$ cat config.mk
export PLATFORM = ihp-sg13g2
export DESIGN_NAME = load_store_unit
export DESIGN_NICKNAME = d
export VERILOG_FILES = /design/src/rtl/lsu_pkg.sv /design/src/rtl/lsu_align.sv /design/src/rtl/load_store_unit.sv
export SDC_FILE = /design/constraint.sdc
export NUM_CORES = 1
export LEC_CHECK = 0
export BUFFER_PORTS_ARGS = -buffer_cell sg13g2_buf_2
export CORE_ASPECT_RATIO = 0.9
export CORE_MARGIN = 20
export CORE_UTILIZATION = 47
export CTS_CLUSTER_DIAMETER = 150
export CTS_CLUSTER_SIZE = 5
export DETAILED_ROUTE_END_ITERATION = 10
export PLACE_DENSITY = 0.78
export SKIP_LAST_GASP = 1
export SYNTH_ARGS = -nofsm -noshare
export SYNTH_HDL_FRONTEND = slang
export SYNTH_SLANG_ARGS = --single-unit
$ cat constraint.sdc
create_clock -name Clk_Core -period 1 [get_ports Clk_Core]
set_input_delay 0.05 -clock Clk_Core [delete_from_list [all_inputs] [get_ports Clk_Core]]
set_output_delay 0.05 -clock Clk_Core [all_outputs]
set_load 0.01 [all_outputs]
$ cat src/rtl/lsu_pkg.sv
// ============================================================================
// Module      : lsu_pkg
// Description : Shared types and constants for the load/store unit.
// Revision    : 1.0 - initial release
// ============================================================================
`default_nettype none

package lsu_pkg;

    localparam int unsigned BE_W = 4;

    typedef enum logic [1:0] {
        IDLE = 2'd0,
        BUSY = 2'd1,
        DONE = 2'd2
    } lsu_state_t;

    localparam logic [2:0] F3_B  = 3'b000;
    localparam logic [2:0] F3_H  = 3'b001;
    localparam logic [2:0] F3_W  = 3'b010;
    localparam logic [2:0] F3_BU = 3'b100;
    localparam logic [2:0] F3_HU = 3'b101;

endpackage : lsu_pkg

`default_nettype wire

$ cat src/rtl/lsu_align.sv
// ============================================================================
// Module      : lsu_align
// Description : Byte-lane steering for stores, load extract/extend, fault decode.
// Revision    : 1.0 - initial release
// ============================================================================
`default_nettype none

module lsu_align
    import lsu_pkg::*;
#(
    parameter int unsigned DWIDTH = 32
) (
    input  logic [2:0]        req_funct3_i,
    input  logic              req_we_i,
    input  logic [1:0]        req_off_i,
    input  logic [DWIDTH-1:0] req_wdata_i,
    output logic [BE_W-1:0]   req_be_o,
    output logic [DWIDTH-1:0] req_wdata_o,
    output logic              req_fault_o,
    input  logic [2:0]        rsp_funct3_i,
    input  logic [1:0]        rsp_off_i,
    input  logic [DWIDTH-1:0] rsp_rdata_i,
    output logic [DWIDTH-1:0] rsp_data_o
);

    logic [DWIDTH-1:0] w_shifted;

    always_comb begin
        req_be_o    = '0;
        req_wdata_o = req_wdata_i;
        req_fault_o = 1'b0;
        case (req_funct3_i)
            F3_B, F3_BU: begin
                req_be_o    = 4'b0001 << req_off_i;
                req_wdata_o = {4{req_wdata_i[7:0]}};
            end
            F3_H, F3_HU: begin
                req_be_o    = 4'b0011 << req_off_i;
                req_wdata_o = {2{req_wdata_i[15:0]}};
                req_fault_o = req_off_i[0];
            end
            F3_W: begin
                req_be_o    = 4'b1111;
                req_fault_o = |req_off_i;
            end
            default: req_fault_o = 1'b1;
        endcase
        // Stores have no unsigned variants, so funct3[2] is always illegal for them
        if (req_we_i && req_funct3_i[2]) begin
            req_fault_o = 1'b1;
        end
    end

    always_comb begin
        w_shifted = rsp_rdata_i >> {rsp_off_i, 3'b000};
        case (rsp_funct3_i)
            F3_B:    rsp_data_o = {{24{w_shifted[7]}}, w_shifted[7:0]};
            F3_BU:   rsp_data_o = {24'd0, w_shifted[7:0]};
            F3_H:    rsp_data_o = {{16{w_shifted[15]}}, w_shifted[15:0]};
            F3_HU:   rsp_data_o = {16'd0, w_shifted[15:0]};
            default: rsp_data_o = w_shifted;
        endcase
    end

endmodule : lsu_align

`default_nettype wire

$ cat src/rtl/load_store_unit.sv
// ============================================================================
// Module      : load_store_unit
// Description : RV32I load/store FSM driving a request/ready data-memory port.
// Revision    : 1.0 - initial release
// ============================================================================
`default_nettype none

module load_store_unit
    import lsu_pkg::*;
#(
    parameter int unsigned DWIDTH = 32
) (
    input  logic              Clk_Core,
    input  logic              Rst_Core,
    input  logic              Lsu_Req,
    input  logic              Lsu_We,
    input  logic [2:0]        Lsu_Funct3,
    input  logic [DWIDTH-1:0] Lsu_Addr,
    input  logic [DWIDTH-1:0] Lsu_Store_Data,
    output logic              Lsu_Stall,
    output logic [DWIDTH-1:0] Lsu_Load_Data,
    output logic              Lsu_Fault,
    output logic              Dmem_Req,
    output logic              Dmem_We,
    output logic [DWIDTH-1:0] Dmem_Addr,
    output logic [BE_W-1:0]   Dmem_Be,
    output logic [DWIDTH-1:0] Dmem_Wdata,
    input  logic              Dmem_Ready,
    input  logic [DWIDTH-1:0] Dmem_Rdata
);

    lsu_state_t        state_q, state_d;
    logic              fault_q;
    logic [2:0]        funct3_q;
    logic [1:0]        off_q;
    logic              dmem_req_q, dmem_we_q;
    logic [DWIDTH-1:0] dmem_addr_q, dmem_wdata_q, load_data_q;
    logic [BE_W-1:0]   dmem_be_q;

    logic [BE_W-1:0]   w_be;
    logic [DWIDTH-1:0] w_wdata;
    logic [DWIDTH-1:0] w_load;
    logic              w_fault;

    lsu_align #(
        .DWIDTH(DWIDTH)
    ) u_align (
        .req_funct3_i (Lsu_Funct3),
        .req_we_i     (Lsu_We),
        .req_off_i    (Lsu_Addr[1:0]),
        .req_wdata_i  (Lsu_Store_Data),
        .req_be_o     (w_be),
        .req_wdata_o  (w_wdata),
        .req_fault_o  (w_fault),
        .rsp_funct3_i (funct3_q),
        .rsp_off_i    (off_q),
        .rsp_rdata_i  (Dmem_Rdata),
        .rsp_data_o   (w_load)
    );

    always_comb begin
        state_d = state_q;
        case (state_q)
            IDLE:    if (Lsu_Req) state_d = w_fault ? DONE : BUSY;
            BUSY:    if (Dmem_Ready) state_d = DONE;
            DONE:    state_d = IDLE;
            default: state_d = IDLE;
        endcase
    end

    always_ff @(posedge Clk_Core) begin
        if (Rst_Core) begin
            state_q      <= IDLE;
            fault_q      <= 1'b0;
            funct3_q     <= '0;
            off_q        <= '0;
            dmem_req_q   <= 1'b0;
            dmem_we_q    <= 1'b0;
            dmem_addr_q  <= '0;
            dmem_be_q    <= '0;
            dmem_wdata_q <= '0;
            load_data_q  <= '0;
        end else begin
            state_q <= state_d;
            fault_q <= 1'b0;
            case (state_q)
                IDLE: begin
                    if (Lsu_Req) begin
                        if (w_fault) begin
                            fault_q     <= 1'b1;
                            load_data_q <= '0;
                        end else begin
                            dmem_req_q   <= 1'b1;
                            dmem_we_q    <= Lsu_We;
                            dmem_addr_q  <= {Lsu_Addr[DWIDTH-1:2], 2'b00};
                            dmem_be_q    <= w_be;
                            dmem_wdata_q <= w_wdata;
                            funct3_q     <= Lsu_Funct3;
                            off_q        <= Lsu_Addr[1:0];
                        end
                    end
                end
                BUSY: begin
                    if (Dmem_Ready) begin
                        dmem_req_q <= 1'b0;
                        if (!dmem_we_q) begin
                            load_data_q <= w_load;
                        end
                    end
                end
                default: ;
            endcase
        end
    end

    // DONE is the retiring cycle: the held request must not stall it
    assign Lsu_Stall     = Lsu_Req && (state_q != DONE);
    assign Lsu_Load_Data = load_data_q;
    assign Lsu_Fault     = fault_q;
    assign Dmem_Req      = dmem_req_q;
    assign Dmem_We       = dmem_we_q;
    assign Dmem_Addr     = dmem_addr_q;
    assign Dmem_Be       = dmem_be_q;
    assign Dmem_Wdata    = dmem_wdata_q;

endmodule : load_store_unit

`default_nettype wire

==> results of run 1 <==
## cell families (layout without fill, tap and decap cells)
family          after synthesis  after routing
compound gates              186            186
simple gates                160            160
other cells                   2            110
flops                       108            108
buf+inv                      92            463
mux                          73             73
## synthesized netlist by cell type, types with 8 or more instances
| master | count |
|---|---|
| nor3_1 | 41 |
| buf_1 | 42 |
| o21ai_1 | 76 |
| nand4_1 | 8 |
| a22oi_1 | 16 |
| inv_1 | 20 |
| buf_2 | 17 |
| nand3_1 | 61 |
| mux2_1 | 71 |
| dfrbpq_1 | 108 |
| nand2_1 | 10 |
| nor2b_1 | 9 |
| a21oi_1 | 92 |
## worst min-delay path by stage
stage                                   from  slack [ns]        endpoint
after floorplan                   Dmem_Ready        0.16      state_q[1]
after global placement           Lsu_Addr[3]        0.23    Dmem_Addr[3]
after detailed placement        Lsu_Addr[14]        0.23   Dmem_Addr[14]
after CTS                             Lsu_We       0.008         Dmem_We
after global routing      Lsu_Store_Data[27]        0.02  Dmem_Wdata[27]
final                     Lsu_Store_Data[31]        0.05  Dmem_Wdata[31]
## timing repair
| action | 4_1_cts | 5_1_grt |
|---|---|---|
| endpoints found under the hold margin | 52 | 0 |
| endpoints found under the setup margin | 105 | 107 |
| pin swaps | 102 | 77 |
| gates cloned | 0 | 0 |
| resized for setup | 94 | 57 |
| hold buffers | 48 | 0 |
| setup buffers | 16 | 15 |
## sequential cells by signal, summed over array words and instances (netlist names)
register,count
off_q,2
Dmem_Addr,30
Dmem_We,1
state_q,2
funct3_q,3
Dmem_Req,1
Lsu_Load_Data,32
Lsu_Fault,1
Dmem_Wdata,32
Dmem_Be,4
## routing by layer
layer   GRT usage, %  part of all wire, %  up-vias
Metal1             -                    -     3157
Metal2          31.5                   51     3227
Metal3          17.3                   40      401
Metal4          1.10                  9.3        4
Metal5             0                0.028        -
## worst max-delay path, cell delays in order, from the launching register on
cell,delay [ns]
dfrbpq_2,0.19
nand2b_2,0.13
buf_2,0.10
nor2_2,0.08
buf_2,0.12
buf_8,0.10
buf_16,0.08
nand3_1,0.09
a21oi_2,0.14
## metrics by stage
step	cell area, µm²	setup WS [ns]	power [mW]	hold slack, ns
2_1_floorplan	11500	-0.0438	6.92	0.156
3_3_place_gp	14100	-0.0658	7.53	0.225
3_5_place_dp	14100	-0.102	7.55	0.228
4_1_cts	16700	-0.0681	11.8	0.00757
5_1_grt	17300	-0.244	12.4	0.0182
6_report	17300	-0.167	12.1	0.0524
## final cells by class
class	count	area (µm²)	share of cell area, %
Multi-Input combinational cell	419	5010	29.0
Sequential cell	108	5300	30.7
Clock buffer	28	829	4.80
Tie cell	110	798	4.63
Inverter	20	109	0.631
Timing Repair Buffer	411	5190	30.1
Clock inverter	4	21.8	0.126
## report_power, final
| part | internal (mW) | switching (mW) | total (mW) |
|---|---|---|---|
| clock network | 2.53 | 1.36 | 3.90 |
| registers | 6.07 | 0.0805 | 6.15 |
| logic | 1.08 | 0.939 | 2.02 |
## cell usage in the layout (no fill, tap or decap), types with 5 or more instances in the layout
| cell type | n |
|---|---|
| buf_1 | 76 |
| dfrbpq_1 | 104 |
| nor3_1 | 11 |
| nor3_2 | 31 |
| buf_16 | 34 |
| o21ai_1 | 76 |
| nand3_1 | 61 |
| nor2b_1 | 9 |
| buf_8 | 34 |
| nand2b_1 | 5 |
| tiehi | 108 |
| dlygate4sd3_1 | 48 |
| a21oi_1 | 68 |
| nor4_2 | 7 |
| inv_1 | 24 |
| nand4_1 | 8 |
| mux2_1 | 70 |
| a21oi_2 | 24 |
| nand2_1 | 9 |
| a22oi_1 | 16 |
| buf_2 | 228 |
| buf_4 | 19 |
==> flow_metrics.py, run 1 <==
metrics = {
    "pwr": {
        "powerDensity_nw_per_um2": 699,
        "vdd_ir_drop_max_uv": 9030,
        "p_leak_nw": 498,
    },
    "route": {
        "ant_nets": 0,
        "dr.pass1.iters": 4,
        "wl_per_cell_um": 32.8,
        "drt_iter0_drc": 580,
        "viasPerCell": 6.17,
        "vias": 6789,
        "routed_wl_um": 36000,
        "drc": 0,
        "wl_metal2_um": 18300,
        "wl_metal3_um": 14400,
        "metal4_length_um": 3370,
    },
    "synthesis": {
        "synth_xor_area_share_pct": 0,
        "synth_comb_area_leader": "compound AO/OA/AOI/OAI gates",
        "synthFlopType": "dfrbpq_1",
        "synthCells": 621,
        "yosysTopAreaCellShare_pct": 49.4,
        "synth-simple-area-share_pct": 14.0,
        "netlist_top_cells_area": "dfrbpq_1, mux2_1, a21oi_1",
        "avgSynthCellArea_um2": 17.2,
        "synth_warnings": 1,
        "synth.mux.area_fraction_pct": 12.7,
        "synthDistinctLibCells": 29,
        "synth-compound-area-share_pct": 16.1,
        "ys_seq_area_share_pct": 49.4,
        "yosysTopAreaCell": "dfrbpq_1",
        "synth_area_um2": 10700,
        "ys_ff_latch": 108,
    },
    "critical_path": {
        "cp_max_fo": 8,
        "r2r-end": "Dmem_Addr[4]",
        "crit_start": "state_q[0]",
        "rrSetupSlack_ns": -0.17,
        "critical_path_class": "reg2reg",
        "cp.arrival_ns": 1.33,
        "endpoint_kind": "flop",
        "cp.required_ns": 1.16,
        "startpoint_type": "flop",
        "crit_path_end": "Dmem_Addr[4]",
        "r2r-start": "state_q[0]",
        "r2r_cells": 8,
    },
    "timing": {
        "drv_fanout": 1,
        "skew_ns": 0.0122,
        "period_share_pct": 117,
        "worstMarginPinSlew_ns": 0.396,
        "layout_setup_ws_ns": -0.167,
        "rsz0062_at_grt": "true",
        "setup_tns_ns": -8.16,
        "max_freq_mhz": 857,
        "final-setup-viol-count": 106,
        "final.min_clock_period_ns": 1.17,
        "hold_violations": 0,
        "slew_headroom_pct": 84.2,
        "final-max-slew-violation-count": 0,
    },
    "place": {
        "dp_cells": 991,
        "port_buffers": 205,
        "gp_congestion": 0.597,
        "post-dp-hpwl_um": 22800,
    },
    "job": {
        "drv_cap": 0,
    },
    "outcome": {
        "violations": "fanout limit, setup timing",
        "outcome": "finished, violations left",
    },
    "final_layout": {
        "antenna_cells": 0,
        "utilization_pct": 77.7,
        "nNetsFinal": 1191,
        "drive_above_1_share_pct": 35.4,
        "fin_cells": 1100,
        "fillCellCount": 789,
        "area_delta_synth_final_pct": 61.2,
    },
    "floorplanning": {
        "initial_core_util_pct": 48.2,
        "dieArea_um2": 36500,
        "io-pin-count": 208,
        "core_um2": 22200,
        "fp.dieW_um": 199,
        "tap_cells": 0,
        "rows": 37,
        "die_h_um": 183,
    },
    "clocking": {
        "insertion_delay_ns": 0.30,
        "clk_path_buf_depth": 2,
        "htree_num_levels": 4,
        "tritoncts": "done",
        "numCtsBuffers": 17,
        "path_clk_slew_ns": 0.03,
        "clkSinkCount": 108,
        "cts_root_buf": "buf_8",
    },
    "global_routing": {
        "grt_pass1_wl_um": 49200,
        "grt_antenna_before_repair": 0,
        "grt_pass1_vias": 6525,
        "grt_overflow": 0,
        "grtUsageTotal_pct": 12.0,
        "grt_max_degree": 17,
    },
    "min_path": {
        "hold_path.class": "in2reg",
        "whs_path_depth": 4,
    },
}
No activity file was read; power rests on OpenSTA's default activity.
==> run 2, diff against run 1 <==
Settings changed: CORE_MARGIN 20 to unset.
==> flow_metrics.py, run 2 (same netlist as run 1, synthesis figures left out) <==
metrics = {
    "route": {
        "ant_nets": 0,
        "drt_iter0_drc": 415,
        "vias": 6505,
        "wl_per_cell_um": 29.7,
        "drc": 0,
        "viasPerCell": 6.05,
        "routed_wl_um": 31900,
        "dr.pass1.iters": 5,
    },
    "global_routing": {
        "metal3_usage_pct": 17.0,
        "grt_max_degree": 17,
        "top_usage_layer": "Metal2",
        "grt_overflow": 0,
        "grt_pass1_wl_um": 45600,
        "grt_pass1_vias": 6379,
        "grtUsagemetal4_pct": 1.01,
        "grtUsageTotal_pct": 11.7,
        "use_metal2_pct": 30.2,
        "grt_antenna_before_repair": 0,
    },
    "clocking": {
        "numCtsBuffers": 17,
        "tritoncts": "done",
        "htree_num_levels": 4,
        "cts_root_buf": "buf_8",
        "clkSinkCount": 108,
        "insertion_delay_ns": 0.31,
        "path_clk_slew_ns": 0.03,
        "clk_path_buf_depth": 2,
    },
    "timing": {
        "layout_setup_ws_ns": -0.138,
        "rsz0062_at_grt": "true",
        "hold_ws_ns": 0.0284,
        "slew_headroom_pct": 83.1,
        "setup_tns_ns": -6.35,
        "max_freq_mhz": 879,
        "drv_fanout": 1,
        "worstMarginPinSlew_ns": 0.423,
        "final-max-slew-violation-count": 0,
        "skew_ns": 0.0171,
        "final-setup-viol-count": 105,
        "hold_violations": 0,
        "final.min_clock_period_ns": 1.14,
        "period_share_pct": 114,
    },
    "pwr": {
        "powerDensity_nw_per_um2": 696,
        "power_frac_seq_pct": 52.3,
        "vdd_ir_drop_max_uv": 18000,
        "clock_power_share_pct": 31.4,
        "p_leak_nw": 498,
        "finalPower_mw": 11.7,
        "switchingPower_mw": 2.24,
        "power_frac_comb_pct": 16.2,
        "switching_share_pct": 19.1,
        "p_int_mw": 9.50,
    },
    "critical_path": {
        "cp.arrival_ns": 1.32,
        "cp_max_fo": 8,
        "endpoint_kind": "flop",
        "r2r-start": "state_q[0]",
        "critical_path_class": "reg2reg",
        "crit_start": "state_q[0]",
        "cp.required_ns": 1.18,
        "startpoint_type": "flop",
    },
    "outcome": {
        "violations": "fanout limit, setup timing",
        "outcome": "finished, violations left",
    },
    "final_layout": {
        "mostFrequentLayoutCells": "buf_2, tiehi, dfrbpq_1",
        "utilization_pct": 76.2,
        "drive_above_1_share_pct": 34.9,
        "antenna_cells": 0,
        "area_delta_synth_final_pct": 57.7,
        "nNetsFinal": 1177,
        "final_common_cell": "buf_2",
    },
    "place": {
        "gp_congestion": 0.584,
        "post-dp-hpwl_um": 22400,
        "port_buffers": 205,
    },
    "job": {
        "drv_cap": 0,
    },
    "floorplanning": {
        "io-pin-count": 208,
        "tap_cells": 0,
        "initial_core_util_pct": 48.3,
        "die_h_um": 178,
        "core_um2": 22200,
        "rows": 37,
        "fp.dieW_um": 194,
        "dieArea_um2": 34600,
    },
    "min_path": {
        "hold_path_startpoint": "Dmem_Ready",
        "hold_path.class": "in2reg",
    },
}
## run 2: cell count changes in the layout (fill, tap and decap cells not counted), sizes merged
cell | previous run | this run
buf | 391 | 367
dlygate4sd3 | 48 | 47
## run 2: routing by layer
layer	vias to the layer above	routed length, µm
Metal5	-	4
Metal4	2	2270
Metal3	309	12800
Metal2	3073	16800
Metal1	3121	-
## run 2: critical path, stage by stage, from the launching register on
cell and delay [ns]:
dfrbpq_2 0.19, nand2b_2 0.16, or2_2 0.20, buf_2 0.10
buf_8 0.09, buf_8 0.08, o21ai_1 0.12, a21oi_1 0.08
## run 2: final cells by class
cell class | instances | area, µm²
sequential | 108 | 5300
multi-input combinational | 419 | 5000
timing repair buffer | 397 | 4920
clock buffer | 17 | 749
fill | 869 | 5270
tie | 110 | 798
inverter | 20 | 109
clock inverter | 4 | 21.8
## run 2: power groups by stage
stage	registers [mW]	clock network [mW]	logic [mW]
6_report	6.15	3.69	1.91
5_1_grt	6.16	3.88	2.03
4_1_cts	6.14	3.71	1.71
3_5_place_dp	6.19	0	1.38
3_3_place_gp	6.19	0	1.37
2_1_floorplan	6.20	0	0.715
## run 2: timing repair
action | in CTS | in global routing
pin swaps | 61 | 68
hold endpoints to repair | 48 | 0
setup buffers | 6 | 10
setup endpoints to repair | 106 | 107
cloned | 0 | 0
hold buffers | 47 | 0
gates resized for setup | 86 | 48
## run 2: worst paths after layout
| kind | to | slack (ns) | depth (start not counted) |
|---|---|---|---|
| setup / recovery | funct3_q[2] | -0.14 | 7 |
| setup reg to reg | funct3_q[2] | -0.14 | 7 |
| hold / removal | Dmem_Req | 0.03 | 3 |
| hold reg to reg | Lsu_Load_Data[9] | 0.30 | 2 |
## run 2: per-stage QoR
stage	cell area (µm²)	setup WS (ns)	instances
global placement	14200	-0.174	993
detailed placement	14200	-0.259	993
global route	16900	-0.197	1075
CTS	16500	-0.103	1067
floorplan	11500	-0.0438	729
finish	16900	-0.138	1075
==> run 3, diff against run 2 <==
Settings changed: SKIP_CTS_REPAIR_TIMING set to 1.
==> flow_metrics.py, run 3 (same netlist as run 1, synthesis figures left out) <==
metrics = {
    "critical_path": {
        "cp_slowest_cell": "dfrbpq_2",
        "cp.arrival_ns": 1.25,
        "critPathBufInv": 2,
        "critical_path_class": "reg2reg",
        "startpoint_type": "flop",
        "cp_max_fo": 7,
        "cp.required_ns": 1.17,
        "crit_chain": "nand2b_2 > or2_1 > buf_8 > buf_4 > o21ai_1 > a21oi_1",
        "max_stage_delay_ns": 0.19,
        "endpoint_kind": "flop",
        "crit_family": "simple AND/OR/NAND/NOR gates",
    },
    "timing": {
        "hold_ws_ns": -0.0157,
        "final-setup-viol-count": 60,
        "slew_headroom_pct": 87.1,
        "drv_fanout": 1,
        "worstMarginPinSlew_ns": 0.323,
        "setup_tns_ns": -1.45,
        "skew_ns": 0.0145,
        "layout_setup_ws_ns": -0.0812,
        "hold_violations": 2,
        "period_share_pct": 108,
        "final.min_clock_period_ns": 1.08,
        "max_freq_mhz": 925,
        "rsz0062_at_grt": "true",
        "final-max-slew-violation-count": 0,
    },
    "outcome": {
        "outcome": "finished, violations left",
        "violations": "hold timing, fanout limit, setup timing",
    },
    "route": {
        "dr.pass1.iters": 4,
        "viasPerCell": 5.83,
        "wl_metal2_um": 15600,
        "vias": 6268,
        "wl_per_cell_um": 27.7,
        "drt_iter0_drc": 400,
        "routed_wl_um": 29800,
        "wl_metal3_um": 12200,
        "metal4_length_um": 1920,
        "ant_nets": 0,
        "drc": 0,
    },
    "final_layout": {
        "multiInputGateArea_um2": 4840,
        "mostFrequentLayoutCells": "buf_2, tiehi, dfrbpq_1",
        "antenna_cells": 0,
        "area_delta_synth_final_pct": 53.9,
        "drive_above_1_share_pct": 32.1,
        "final_common_cell": "buf_2",
        "fin_cells": 1075,
        "seq_area_um2": 5300,
        "fillCellCount": 923,
        "utilization_pct": 74.4,
        "nNetsFinal": 1177,
        "final_cell_area_um2": 16500,
    },
    "place": {
        "port_buffers": 205,
        "post-dp-hpwl_um": 22400,
        "dp_cells": 993,
        "placed_cell_area_um2": 14200,
        "gp_congestion": 0.584,
    },
    "clocking": {
        "numCtsBuffers": 17,
        "tritoncts": "done",
        "clkSinkCount": 108,
        "path_clk_slew_ns": 0.03,
        "htree_num_levels": 4,
        "clk_path_buf_depth": 2,
        "insertion_delay_ns": 0.31,
        "cts_root_buf": "buf_8",
    },
    "job": {
        "drv_cap": 0,
    },
    "floorplanning": {
        "dieArea_um2": 34600,
        "tap_cells": 0,
        "io-pin-count": 208,
        "core_um2": 22200,
        "initial_core_util_pct": 48.3,
        "die_h_um": 178,
        "rows": 37,
        "fp.dieW_um": 194,
    },
    "pwr": {
        "powerDensity_nw_per_um2": 702,
        "vdd_ir_drop_max_uv": 33000,
        "p_leak_nw": 510,
    },
    "global_routing": {
        "grt_overflow": 0,
        "grt_antenna_before_repair": 0,
        "grt_pass1_vias": 6045,
        "grt_pass1_wl_um": 41000,
        "grtUsageTotal_pct": 10.4,
        "grt_max_degree": 17,
    },
    "min_path": {
        "hold_path.class": "in2reg",
    },
}
==> run 3: cell count changes in the layout (fill, tap and decap cells not counted), sizes merged <==
cell | before | now
buf | 367 | 370
dlygate4sd3 | 47 | 44
==> run 3: layout make-up <==
class,instances,share of cell area (%)
Sequential cell,108,32.1
Clock inverter,4,0.132
Timing Repair Buffer,397,28.3
Tie cell,110,4.84
Multi-Input combinational cell,419,29.4
Inverter,20,0.661
Clock buffer,17,4.55
==> run 3: routing by layer <==
| layer | vias up | global-route usage (%) | part of all wire [%] |
|---|---|---|---|
| Metal1 | 3119 | - | - |
| Metal2 | 2897 | 26.1 | 52 |
| Metal3 | 248 | 16.4 | 41 |
| Metal4 | 4 | 0.154 | 6.4 |
| Metal5 | - | 0 | 0.097 |
==> run 3: final timing paths <==
| path | startpoint | to | slack (ns) | cells past startpoint |
|---|---|---|---|---|
| worst min register to register | Dmem_Wdata[16] | Dmem_Wdata[16] | 0.29 | 2 |
| worst min-delay path | Dmem_Rdata[30] | Lsu_Load_Data[30] | -0.02 | 3 |
| worst max register to register | state_q[0] | Dmem_Addr[7] | -0.08 | 6 |
| worst max-delay path | state_q[0] | Dmem_Addr[7] | -0.08 | 6 |
==> run 3: tightest hold or removal path, delay by kind of cell <==
kind                   cells  cell delay, ns
buffers and inverters      1            0.07
AO/OA/AOI/OAI              2            0.10
==> run 3: power by group <==
part	internal, mW	switching (mW)	total, mW
sequential	6.07	0.0703	6.14
clock	2.41	1.26	3.67
combinational	0.937	0.820	1.76
total	9.42	2.15	11.6
==> run 3: metrics by stage <==
step | setup WS (ns) | total power, mW | hold WS, ns
detailed placement | -0.259 | 7.57 | 0.230
floorplan | -0.0438 | 6.92 | 0.156
CTS | -0.194 | 11.2 | -0.0969
global route | -0.174 | 11.9 | -0.00469
finish | -0.0812 | 11.6 | -0.0157
global placement | -0.174 | 7.55 | 0.226
